$ cat src/rtl/imem_pkg.sv
`default_nettype none
// ============================================================================
// imem_pkg : shared states, error codes and word size for imem_loader
// Revision : 1.0
// ============================================================================
package imem_pkg;

  typedef enum logic [2:0] {
    IDLE = 3'd0,
    LEN  = 3'd1,
    DATA = 3'd2,
    CSUM = 3'd3,
    DONE = 3'd4,
    ERR  = 3'd5
  } state_e;

  localparam logic [1:0] ERR_NONE     = 2'b00;
  localparam logic [1:0] ERR_OVERSIZE = 2'b01;
  localparam logic [1:0] ERR_CSUM     = 2'b10;

  localparam int BYTES_PER_WORD = 4;

endpackage
`default_nettype wire

$ cat src/rtl/imem_loader.sv
`default_nettype none
// ============================================================================
// imem_loader : framed byte-stream loader that fills instruction memory
//               (length, big-endian words, optional checksum byte).
// Optional feature: IMEM_LOADER_CHECKSUM_EN adds the trailing XOR checksum.
// Revision : 1.0
// ============================================================================
module imem_loader
  import imem_pkg::*;
#(
  parameter int ADDR_W      = 7,
  parameter int DEPTH_BYTES = 76
) (
  input  logic              clk,
  input  logic              reset,
  input  logic              start,
  input  logic              in_valid,
  input  logic [7:0]        in_data,
  output logic              in_ready,
  output logic              wr_en,
  output logic [ADDR_W-1:0] wr_addr,
  output logic [7:0]        wr_data,
  output logic              cpu_hold,
  output logic              done,
  output logic              error,
  output logic [1:0]        err_code
);

  state_e            state_q, state_d;
  logic [9:0]        cnt_q, cnt_d;
  logic [9:0]        total_q, total_d;
  logic              wr_en_q, wr_en_d;
  logic [ADDR_W-1:0] wr_addr_q, wr_addr_d;
  logic [7:0]        wr_data_q, wr_data_d;
  logic [1:0]        err_code_q, err_code_d;
`ifdef IMEM_LOADER_CHECKSUM_EN
  logic [7:0]        csum_q, csum_d;
`endif

  logic       busy;
  logic       accept;
  logic [9:0] len_bytes;

  // in_ready is a pure function of state so no input-to-output path exists.
  assign busy      = (state_q == LEN) || (state_q == DATA) || (state_q == CSUM);
  assign accept    = in_valid && busy;
  assign len_bytes = 10'(in_data) * 10'(BYTES_PER_WORD);

  always_comb begin
    state_d    = state_q;
    cnt_d      = cnt_q;
    total_d    = total_q;
    wr_en_d    = 1'b0;
    wr_addr_d  = wr_addr_q;
    wr_data_d  = wr_data_q;
    err_code_d = err_code_q;
`ifdef IMEM_LOADER_CHECKSUM_EN
    csum_d     = csum_q;
`endif
    case (state_q)
      IDLE, DONE, ERR: begin
        if (start) begin
          state_d    = LEN;
          cnt_d      = '0;
          total_d    = '0;
          err_code_d = ERR_NONE;
`ifdef IMEM_LOADER_CHECKSUM_EN
          csum_d     = '0;
`endif
        end
      end
      LEN: begin
        if (accept) begin
          total_d = len_bytes;
          cnt_d   = '0;
`ifdef IMEM_LOADER_CHECKSUM_EN
          csum_d  = in_data;
`endif
          // Oversize is rejected before any write, so the address never wraps.
          if (len_bytes > 10'(DEPTH_BYTES)) begin
            state_d    = ERR;
            err_code_d = ERR_OVERSIZE;
          end else if (in_data == 8'd0) begin
`ifdef IMEM_LOADER_CHECKSUM_EN
            state_d = CSUM;
`else
            state_d = DONE;
`endif
          end else begin
            state_d = DATA;
          end
        end
      end
      DATA: begin
        if (accept) begin
          wr_en_d   = 1'b1;
          wr_addr_d = cnt_q[ADDR_W-1:0];
          wr_data_d = in_data;
          cnt_d     = cnt_q + 10'd1;
`ifdef IMEM_LOADER_CHECKSUM_EN
          csum_d    = csum_q ^ in_data;
`endif
          if (cnt_q == total_q - 10'd1) begin
`ifdef IMEM_LOADER_CHECKSUM_EN
            state_d = CSUM;
`else
            state_d = DONE;
`endif
          end
        end
      end
`ifdef IMEM_LOADER_CHECKSUM_EN
      CSUM: begin
        if (accept) begin
          if (in_data == csum_q) begin
            state_d = DONE;
          end else begin
            state_d    = ERR;
            err_code_d = ERR_CSUM;
          end
        end
      end
`endif
      default: state_d = IDLE;
    endcase
  end

  always_ff @(posedge clk) begin
    if (reset) begin
      state_q    <= IDLE;
      cnt_q      <= '0;
      total_q    <= '0;
      wr_en_q    <= 1'b0;
      wr_addr_q  <= '0;
      wr_data_q  <= '0;
      err_code_q <= ERR_NONE;
`ifdef IMEM_LOADER_CHECKSUM_EN
      csum_q     <= '0;
`endif
    end else begin
      state_q    <= state_d;
      cnt_q      <= cnt_d;
      total_q    <= total_d;
      wr_en_q    <= wr_en_d;
      wr_addr_q  <= wr_addr_d;
      wr_data_q  <= wr_data_d;
      err_code_q <= err_code_d;
`ifdef IMEM_LOADER_CHECKSUM_EN
      csum_q     <= csum_d;
`endif
    end
  end

  assign in_ready = busy;
  assign cpu_hold = busy;
  assign wr_en    = wr_en_q;
  assign wr_addr  = wr_addr_q;
  assign wr_data  = wr_data_q;
  assign done     = (state_q == DONE);
  assign error    = (state_q == ERR);
  assign err_code = err_code_q;

endmodule
`default_nettype wire

$ cat config.mk
export PLATFORM = asap7
export DESIGN_NAME = imem_loader
export DESIGN_NICKNAME = d
export VERILOG_FILES = /design/src/rtl/imem_pkg.sv /design/src/rtl/imem_loader.sv
export SDC_FILE = /design/constraint.sdc
export NUM_CORES = 1
export LEC_CHECK = 0
export ABC_AREA = 0
export BUFFER_PORTS_ARGS = -buffer_cell BUFx4_ASAP7_75t_R
export CORE_MARGIN = 1
export CORE_UTILIZATION = 30
export CORNER = WC
export CTS_CLUSTER_SIZE = 25
export DETAILED_ROUTE_END_ITERATION = 12
export SKIP_LAST_GASP = 1
export SLEW_MARGIN = 20
export SYNTH_ARGS = -nofsm -noshare
export SYNTH_HDL_FRONTEND = slang
export SYNTH_SLANG_ARGS = --single-unit
$ cat constraint.sdc
# times in ps, capacitances in fF
create_clock -name clk -period 760 [get_ports clk]
set_clock_uncertainty 10 [all_clocks]
set_input_delay 38 -clock clk [delete_from_list [all_inputs] [get_ports clk]]
set_output_delay 38 -clock clk [all_outputs]
set_load 0.5 [all_outputs]
# Word-level counts from Yosys, hierarchy flattened
# Index checks and enable logic that the tools add are counted.
# Widths: inputs -> output; s select.
# totals
reg_bits,41
latch_bits,0
ramBits,0
romBits,0
inputBits,12
elab_cells,54
mem_count,0
# classes
addsub,2
n_mul,0
div,0
order_cmp,1
n_eq_ne,11
shift,0
muxes,18
bitwise_logic,1
reduce_logical,14
# op_table
cell,n
$mux 10,4
$pmux 10 s3,1
$pmux 10 s2,1
$mux 3,6
$reduce_and 4->1,3
$add 10x1->10 const B,1
$eq 10x10->1,1
$gt 10x7->1 const B,1
$sub 10x1->10 const B,1
$pmux 3 s3,1
$logic_not 8->1,1
$eq 3x2->1 const B,2
$eq 3x3->1 const B,2
$mux 2,3
$ne 2x2->1 const B,3
$ne 2x1->1 const B,2
$pmux 2 s2,1
$eq 3x1->1 const B,1
$logic_not 3->1,1
$reduce_and 3->1,1
$reduce_bool 3->1,1
$reduce_or 3->1,1
$logic_or 1x1->1,2
$reduce_and 2->1,1
5 further kinds,5

# Depth between registers and ports, before layout
# Gate-level depths: netlist (run 1).
# logic_depth
depth_word,6
depth_mapped,7

# Worst setup path after synthesis (run 1)
# No wires, ideal clock.
# synth_timing
path_kind,reg-to-reg
from,register total_q[3]
to,register state_q[2]
arrival_ps,398.1
required_time_ps,723.2
path_slack_ps,325.1
stages_incl_launch_ff,7
period_less_slack_ps,434.9
cell_sequence,DFFHQNx1 > AND5x2 > AND5x1 > OR4x1 > AND5x1 > OA211x2 > BUFx6f
# synth_between
elab_chain_len,4
# synth_rtl
element,line_no,rtl
"start, declared",imem_loader.sv:31,"logic [9:0] total_q, total_d;"
"start signal, assigned",imem_loader.sv:143,total_q <= total_d;
$sub 10x1->10,imem_loader.sv:103,if (cnt_q == total_q - 10'd1) begin
$eq 10x10->1,imem_loader.sv:103,
$ne 2x1->1 (no source line),-,
$reduce_and 4->1 (no source line),-,
"end signal, assigned",imem_loader.sv:141,state_q <= state_d;
"end, declared",imem_loader.sv:29,"state_e state_q, state_d;"
# Every way passes these cells.
# A chain may end at the register's enable or synchronous reset.

# Final worst setup path (run 1)
# layout_timing
from,register state_q[1]
to,register cnt_q[8]
# layout_between
elab_chain_len,6
elab_cells_between_ends,16
classes_between,eq/ne (8); mux (1); reduce/logical (7)
# layout_rtl
element,line_no,rtl
$eq 3x1->1 or $eq 3x2->1 (tied branches),"imem_loader.sv:45, imem_loader.sv:60",
$logic_or 1x1->1 (2 in series),imem_loader.sv:45,assign busy = (state_q == LEN) || (state_q == DATA) || (state_q == CSUM);
$logic_and 1x1->1,imem_loader.sv:46,assign accept = in_valid && busy;
$ne 2x2->1 (no source line),-,
$reduce_and 4->1 (no source line),-,
"end signal, assigned",imem_loader.sv:142,cnt_q <= cnt_d;
"end, declared",imem_loader.sv:30,"logic [9:0] cnt_q, cnt_d;"
# Several ways; a longest one is shown, not always the timed one.

==> flow_summary_export.csv, run 1 <==
group,metric,value,unit
detailed_routing,dr.pass1.iters,3,
timing,period_share,0.755,
timing,rsz0062_at_grt,"no",
floorplan,io_pins,34,
setup_path,worst_setup_path_start_kind,"flop",
placement,gp_congestion,0.526,
synth,netlist.area_leader.share,0.341,
timing,max_freq,1740,MHz
setup_path,r2r_cells,5,
detailed_routing,wl_per_cell,1.77,um
layout,post-route-cell-area,36.4,sq um
clock_network,postCtsHoldBufs,1,
synth,yosys.area.top_type,"DFFHQNx1",
clock_network,clk_path_buf_depth,2,
timing,worst_slew_margin_rel,0.325,
layout,insertedDiodeCount,0,
timing,setup_viol,0,
synth,yosys-top-cells-area,"DFFHQNx1 (34%), OA211x2 (9.3%), BUFx2 (7.9%), AO21x1 (6.5%), NAND2x1 (5.4%)",
synth,syn_nets,279,
clock_network,ctsRootBufferMaster,"BUFx2",
setup_path,crit_required,808,ps
detailed_routing,m2_length,257,um
clock_network,clock_latency,80,ps
clock_network,post-cts-setup-buffers,0,
synth,synth_most_common_cell,"DFFHQNx1",
pwr,clkPwrFrac,0.252,
pwr,power_frac_seq,0.490,
layout,finalNetCount,288,
detailed_routing,wl_m4,37,um
detailed_routing,vias_per_cell,6.33,
pwr,finalPower,109,uW
setup_path,path_max_fanout,21,
setup_path,criticalPathCategory,"flop to flop",
pwr,power.share.switching,0.278,
placement,post-dp-hpwl,443,um
timing,report.final.slew_viol_count,0,
clock_network,cts_sinks,38,
pwr,p_per_area,3000,mW/mm^2
global_routing,grt_max_degree,22,
detailed_routing,wl_m3,308,um
synth,synth_warnings,1,
synth,seq_area_frac_synth,0.341,
flow_run,drv_cap,0,
synth,syn_avg_cell_area,0.122,sq um
placement,dpl_cell_area,35.0,sq um
timing,finalHoldViolations,0,
hold_path,hold_depth,2,
pwr,pwr-share-comb,0.258,
floorplan,dieArea,154,sq um
clock_network,numCtsBuffers,5,
setup_path,r2r_slack,186,ps
clock_network,htreeDepth,2,
pwr,cell_internal_pwr,78.4,uW
timing,tns,0,ps
synth,synth_common_cells,"DFFHQNx1 (38), BUFx2 (35), INVx1 (30)",
setup_path,crit_arrival,622,ps
detailed_routing,drt.antenna.violating_nets,0,
run_status,outcome,"complete, no violations",
floorplan,die_h,12.4,um
setup_path,end_kind,"flop",
detailed_routing,routed_wl,624,um
global_routing,grt_pass1_wl,992,um
global_routing,track_usage,0.0500,
clock_network,cts.repair.resized,0,
floorplan,rows,38,
synth,synth_cells,267,
detailed_routing,drt_iter0_markers,59,
clock_network,cts_tree,"done",
pwr,power_leakage,479,nW
layout,layout-drive-gt1-share,0.379,
layout,multi_input_area,16.9,sq um
synth,synthFlopType,"DFFHQNx1",
timing,period_minus_slack,574,ps
floorplan,die_width,12.4,um
timing,fin_hold_ws,4.56,ps
placement,numPortBuffers,32,
floorplan,core_area,106,sq um
floorplan,initial_core_util,0.306,
detailed_routing,drc,0,
pwr,vdd_ir_drop_max,0.722,mV
synth,async_flop_share,0,
timing,max_slew.worst_pin.slew,216,ps
global_routing,overflow,0,
synth,synth.distinct_cells,33,
layout,fillers,527,
synth,synth_area,32.5,sq um
clock_network,clk_pin_slew,54,ps
pwr,power.net_switching,30.3,uW
layout,seqCellArea,11.1,sq um
hold_path,min_path_type,"input pin to flop",
synth,ys_ff_latch,38,
detailed_routing,via_count,2234,
global_routing,first_global_vias,2059,
layout,area_growth,12.0,%
critical path, stage by stage, from the launching register on:
cell      delay (ps)
DFFHQNx1         138
INVx1             76
AND3x1           108
NAND2x1          114
OR4x1             80
AOI21x1           20
power groups by stage:
stage	Sequential [mW]	Clock [mW]	Combinational, mW
final	0.0534	0.0275	0.0282
after global routing	0.0537	0.0295	0.0296
after CTS	0.0535	0.0281	0.0279
after detailed placement	0.0555	0	0.0277
after global placement	0.0555	0	0.0276
after floorplan	0.0549	0	0.0253
flip-flops by register name (all words and copies together) (netlist names):
name,count
cnt_q,10
total_q,8
wr_data,8
wr_addr,7
state_q,3
err_code,1
wr_en,1
placed cells by master (no fill, tap or decap), types with 2 or more instances in the layout:
cell / n
INVx1: 30
OA211x2: 26
NOR2x1: 2
OR3x1: 14
AND5x1: 4
XNOR2x2: 6
NAND2x1: 20
NOR3x1: 2
AND2x2: 2
BUFx2: 16
AOI21x1: 10
AO21x1: 24
AOI211x1: 2
OR2x2: 3
BUFx4: 32
DFFHQNx1: 38
OAI21x1: 4
OA21x2: 7
XOR2x2: 5
OR4x1: 8
AND3x1: 10
layout make-up:
class	instances	share of cell area
tie	1	0.00120
tap	76	0.0609
clock buffer	8	0.0208
sequential	38	0.304
timing repair buffer	42	0.110
multi-input combinational	156	0.463
inverter	32	0.0397
metal layers:
layer  global-route usage  up-vias  part of all wire
M4                 0.0182       25             0.059
M3                  0.100       95              0.49
M6                      0        0                 0
M7                      0        -                 0
M2                  0.111     1198              0.41
M1                      -      916                 -
M5                 0.0150        0             0.035
path summary, 6_finish.rpt:
path / endpoint / start
min reg2reg: err_code[0] / err_code[0]
max reg2reg: cnt_q[8] / state_q[1]
min: wr_en / in_valid
max: cnt_q[8] / state_q[1]
logic make-up after synthesis:
group / Yosys count / share of synthesized area
compound gates: 76 / 0.258
buf+inv: 72 / 0.139
simple gates: 69 / 0.206
flops: 38 / 0.341
xor+xnor: 11 / 0.0543
other cells: 1 / 0.00135
through the flow:
step	utilization	worst slack, ps	instances
4_1_cts	0.337	191	345
6_report	0.342	186	353
2_1_floorplan	-	325	267
5_1_grt	0.342	167	353
3_5_place_dp	0.329	199	336
3_3_place_gp	0.329	213	336
No activity file was read; power rests on OpenSTA's default activity.
==> run 2, diff against run 1 <==
Clock period 760 ps to 570 ps, I/O delays scaled along.
==> run 2 against run 1 <==
Compared with the run above: non-clock buffer count increased by 6; wire length down 0.96%; sequential power up 33%; worst setup slack worse by 96 ps; global-route usage barely moved; power is 27% higher; clock power is 9.5% higher; combinational power grew 35%; critical path depth did not move; utilization up 0.29 points; worst hold slack improved by 8.9 ps; maximum frequency grew 19%; largest cell class unchanged.
==> flow_summary_export.csv, run 2 (same netlist as run 1, synthesis figures left out) <==
group,metric,value,unit
clock_network,cts_tree,"done",
layout,final_cell_mix,"DFFHQNx1 (38), BUFx4 (32), INVx1 (30)",
timing,worst_slew_margin_rel,0.323,
detailed_routing,vias_per_cell,6.44,
global_routing,track_usage,0.0502,
detailed_routing,drc,0,
layout,insertedDiodeCount,0,
global_routing,grt_pass1_wl,996,um
hold_path,min_path_type,"input pin to flop",
timing,fin_hold_ws,13.5,ps
detailed_routing,wl_m3,304,um
detailed_routing,dr.pass1.iters,3,
timing,setup_viol,0,
clock_network,cts_sinks,38,
floorplan,io_pins,34,
detailed_routing,via_count,2307,
setup_path,crit_required,615,ps
floorplan,die_h,12.4,um
layout,finalNetCount,294,
clock_network,clk_pin_slew,52,ps
global_routing,first_global_vias,2098,
placement,gp_congestion,0.515,
clock_network,clock_latency,81,ps
detailed_routing,drt_iter0_markers,49,
timing,max_slew.worst_pin.slew,217,ps
clock_network,post-cts-setup-buffers,0,
layout,post-route-cell-area,36.7,sq um
clock_network,clk_path_buf_depth,2,
detailed_routing,wl_m4,41,um
detailed_routing,wl_per_cell,1.73,um
pwr,p_per_area,3790,mW/mm^2
floorplan,dieArea,154,sq um
placement,numPortBuffers,32,
layout,layout-drive-gt1-share,0.390,
setup_path,criticalPathCategory,"flop to flop",
placement,dpl_cell_area,35.3,sq um
clock_network,htreeDepth,2,
setup_path,crit_arrival,525,ps
floorplan,core_area,106,sq um
clock_network,numCtsBuffers,5,
timing,max_freq,2080,MHz
timing,period_share,0.843,
setup_path,end_kind,"flop",
timing,period_minus_slack,480,ps
global_routing,overflow,0,
timing,report.final.slew_viol_count,0,
pwr,finalPower,139,uW
floorplan,die_width,12.4,um
layout,fillers,522,
run_status,outcome,"complete, no violations",
detailed_routing,routed_wl,618,um
floorplan,initial_core_util,0.306,
timing,tns,0,ps
layout,area_growth,12.9,%
placement,post-dp-hpwl,449,um
timing,finalHoldViolations,0,
flow_run,drv_cap,0,
clock_network,ctsRootBufferMaster,"BUFx2",
setup_path,path_max_fanout,21,
layout,final_common_cell,"DFFHQNx1",
pwr,vdd_ir_drop_max,0.871,mV
setup_path,worst_setup_path_start_kind,"flop",
pwr,power_leakage,486,nW
layout,largest_reg_flops,10,
detailed_routing,m2_length,254,um
detailed_routing,drt.antenna.violating_nets,0,
layout,fin_util,0.345,
global_routing,grt_max_degree,22,
layout,regMostFlops,"cnt_q",
floorplan,rows,38,
timing,rsz0062_at_grt,"no",
==> run 2: metrics by stage <==
step	setup slack (ps)	std cells
floorplan	135	267
global placement	113	339
finish	89.5	358
CTS	89.4	358
global route	72.6	358
detailed placement	103	339
==> run 2: timing repair <==
item | 4_1_cts | 5_1_grt
endpoints found under the hold margin | 27 | 0
endpoints found under the setup margin | 0 | 0
hold buffers | 12 | 0
gates resized for setup | 0 | 0
==> run 2: final timing paths <==
path | startpoint | end | slack (ps) | cells after the start
setup / recovery | state_q[1] | cnt_q[8] | 90 | 5
hold / removal | reset | cnt_q[9] | 13 | 4
setup reg to reg | state_q[1] | cnt_q[8] | 90 | 5
hold reg to reg | err_code[0] | err_code[0] | 91 | 2
==> run 2: area by class of cell <==
class,count,area [sq um],area share
multi-input cells,156,16.9,0.459
flip-flops and latches,38,11.1,0.302
repair buffers,48,4.51,0.123
well taps,76,2.22,0.0604
inverters,32,1.44,0.0393
clock buffers,6,0.481,0.0131
clock inverters,1,0.0729,0.00199
tie cells,1,0.0437,0.00119
==> run 2: per-layer routing <==
layer | up-vias | share of wire | GRT usage
M2 | 1252 | 0.41 | 0.119
M1 | 927 | - | -
M4 | 25 | 0.066 | 0.0176
M3 | 103 | 0.49 | 0.0969
M7 | - | 0 | 0
M5 | 0 | 0.029 | 0.0112
M6 | 0 | 0 | 0
==> run 2: worst max-delay path, cell delays in order (launching register included) <==
cell,delay (ps)
DFFHQNx1,90
INVx1,52
AND3x1,95
NAND2x1,102
OR4x1,79
AOI21x1,20
==> run 2: where the power goes <==
part / total [mW] / internal, mW / switching [mW]
logic: 0.0380 / 0.0219 / 0.0157
registers: 0.0711 / 0.0664 / 0.00457
clock network: 0.0301 / 0.0101 / 0.0199
total: 0.139 / 0.0984 / 0.0402
==> run 3, diff against run 2 <==
Settings changed: ABC_AREA 0 to 1.
Clock period 570 ps to 410 ps, I/O delays scaled along.
==> run 3 against run 2 <==
Compared with the run above: the run now ends with negative setup slack unresolved; wire length is 1.1% lower; flip-flop and latch count stayed put; power rose to 2.7 times the previous value; utilization rose by 5.0 points; clock power rose by 33%; non-clock buffer count up 49; final area is 14% higher; worst hold slack better by 1.1 ps; worst setup slack worse by 97 ps; register-to-register slack got worse by 97 ps; largest power group is now combinational cells.
==> flow_summary_export.csv, run 3 <==
group,metric,value,unit
detailed_routing,dr.pass1.iters,3,
floorplan,die_width,12.4,um
detailed_routing,via_count,2326,
clock_network,numCtsBuffers,5,
timing,max_freq,2400,MHz
synth,syn_avg_cell_area,0.124,sq um
timing,tns,-13.2,ps
hold_path,min_path_type,"input pin to flop",
layout,insertedDiodeCount,0,
timing,rsz0062_at_grt,"yes",
setup_path,end_kind,"flop",
global_routing,grt_pass1_wl,1.02,mm
synth,synthFlopType,"DFFHQNx1",
clock_network,ctsRootBufferMaster,"BUFx2",
detailed_routing,wl_m4,43,um
global_routing,first_global_vias,2244,
synth,async_flop_share,0,
synth,netlist.area_leader.share,0.344,
clock_network,cts_sinks,38,
floorplan,rows,38,
detailed_routing,drt_iter0_markers,57,
clock_network,clk_path_buf_depth,2,
pwr,power_leakage,580,nW
timing,worst_slack,-7.26,ps
timing,period_minus_slack,417,ps
synth,synth_warnings,1,
floorplan,core_area,106,sq um
detailed_routing,wl_per_cell,1.46,um
setup_path,path_max_fanout,5,
setup_path,crit_required,457,ps
timing,setup_viol,2,
detailed_routing,drc,0,
detailed_routing,routed_wl,611,um
run_status,outcome,"complete, but fails checks",
synth,seq_area_frac_synth,0.344,
pwr,p_per_area,9140,mW/mm^2
synth,yosys.area.top_type,"DFFHQNx1",
timing,worst_slew_margin_rel,0.674,
flow_run,drv_cap,0,
timing,period_share,1.02,
layout,area_growth,29.6,%
clock_network,htreeDepth,2,
layout,finalNetCount,355,
floorplan,dieArea,153,sq um
placement,numPortBuffers,32,
setup_path,worst_setup_path_start_kind,"flop",
timing,max_slew.worst_pin.slew,104,ps
timing,finalHoldViolations,0,
synth,syn_nets,271,
floorplan,die_h,12.4,um
run_status,failed_checks,"negative setup slack",
synth,yosys-top-cells-area,"DFFHQNx1 (34%), OA21x2 (11%), NAND2x1 (6.8%), OAI21x1 (5.1%), INVx1 (5.0%)",
layout,fin_cells,418,
placement,post-dp-hpwl,475,um
floorplan,io_pins,34,
clock_network,cts_tree,"done",
synth,synth_common_cells,"DFFHQNx1 (38), INVx1 (37), OA21x2 (36)",
floorplan,initial_core_util,0.304,
synth,synth_most_common_cell,"DFFHQNx1",
synth,synth.distinct_cells,31,
detailed_routing,wl_m3,287,um
global_routing,overflow,0,
placement,gp_congestion,0.558,
detailed_routing,vias_per_cell,5.56,
global_routing,track_usage,0.0511,
global_routing,grt_max_degree,19,
clock_network,clock_latency,78,ps
setup_path,crit_arrival,464,ps
layout,final_common_cell,"BUFx2",
clock_network,clk_pin_slew,52,ps
detailed_routing,drt.antenna.violating_nets,0,
detailed_routing,m2_length,260,um
layout,regMostFlops,"cnt_q",
timing,report.final.slew_viol_count,0,
pwr,vdd_ir_drop_max,2.48,mV
layout,largest_reg_flops,10,
layout,layout-drive-gt1-share,0.520,
placement,dp_cells,380,
layout,final_cell_mix,"BUFx2 (56), DFFHQNx1 (38), INVx1 (37)",
synth,ys_ff_latch,38,
synth,synth_cells,259,
synth,synth_area,32.2,sq um
setup_path,criticalPathCategory,"flop to flop",
[run 3: cell count changes in the layout (fill, tap and decap cells not counted), moves of 7 or more]
cell,previous run,this run
AO21x1,24,10
BUFx2,20,56
BUFx6f,1,9
INVx1,30,37
OA211x2,26,8
OA21x2,7,36
OAI21x1,4,14
OR3x1,14,2
OR4x1,8,1
[run 3: routing by layer]
layer / global-route usage / share of wire / up-vias
M5: 0.0180 / 0.033 / 0
M4: 0.0189 / 0.070 / 20
M2: 0.119 / 0.43 / 1248
M6: 0 / 0 / 0
M1: - / - / 989
M7: 0 / 0 / -
M3: 0.0946 / 0.47 / 69
[run 3: cell type report]
class / count / area [sq um]
multi-input cells: 159 / 17.3
fillers: 546 / 64.1
flip-flops and latches: 38 / 11.1
tie cells: 1 / 0.0437
clock buffers: 6 / 0.481
well taps: 76 / 2.22
inverters: 41 / 1.91
repair buffers: 97 / 8.73
[run 3: worst paths after layout]
kind | start | cells after the start | slack, ps | endpoint
hold reg to reg | cnt_q[9] | 1 | 78 | cnt_q[9]
setup reg to reg | total_q[4] | 9 | -7 | state_q[0]
hold / removal | in_data[2] | 3 | 15 | total_q[4]
setup / recovery | total_q[4] | 9 | -7 | state_q[0]
[run 3: what timing repair did]
action	CTS	global route
pin swaps	6	12
endpoints found under the hold margin	18	5
setup buffers	2	10
hold buffers	15	5
resized for setup	1	6
gates cloned	0	0
setup endpoints to repair	2	32
[run 3: worst max-delay path, stage by stage, from the launching register on]
cell	delay [ps]
DFFHQNx1	105
BUFx3	43
NAND3x2	36
XOR2x2	50
XOR2x2	42
OAI21x1	14
NOR2x1	23
AOI21x1	31
NAND2x1	22
AOI21x1	19
[run 3: cell families (layout without fill, tap and decap cells)]
logic type,after synthesis,after routing,synth area share
AO/OA/AOI/OAI,77,77,0.255
XOR/XNOR,6,6,0.0303
buffers and inverters,61,144,0.125
flip-flops,38,38,0.344
other,1,1,0.00136
AND/OR/NAND/NOR,76,76,0.244
[run 3: through the flow]
stage	hold WS [ps]	instance area (sq um)	utilization	total power, mW	setup slack, ps
after floorplan	1.82	32.3	-	0.292	-11.5
after global placement	38.4	38.5	0.364	0.324	-9.04
after detailed placement	39.1	38.5	0.364	0.325	-17.1
after CTS	0.259	40.4	0.382	0.368	-9.62
after global routing	7.69	41.8	0.395	0.397	-21.1
final	14.6	41.8	0.395	0.382	-7.26
[run 3: where the power goes]
part | internal [mW] | switching (mW)
Combinational | 0.115 | 0.106
Clock | 0.0133 | 0.0266
Sequential | 0.110 | 0.00998
Total | 0.238 | 0.143
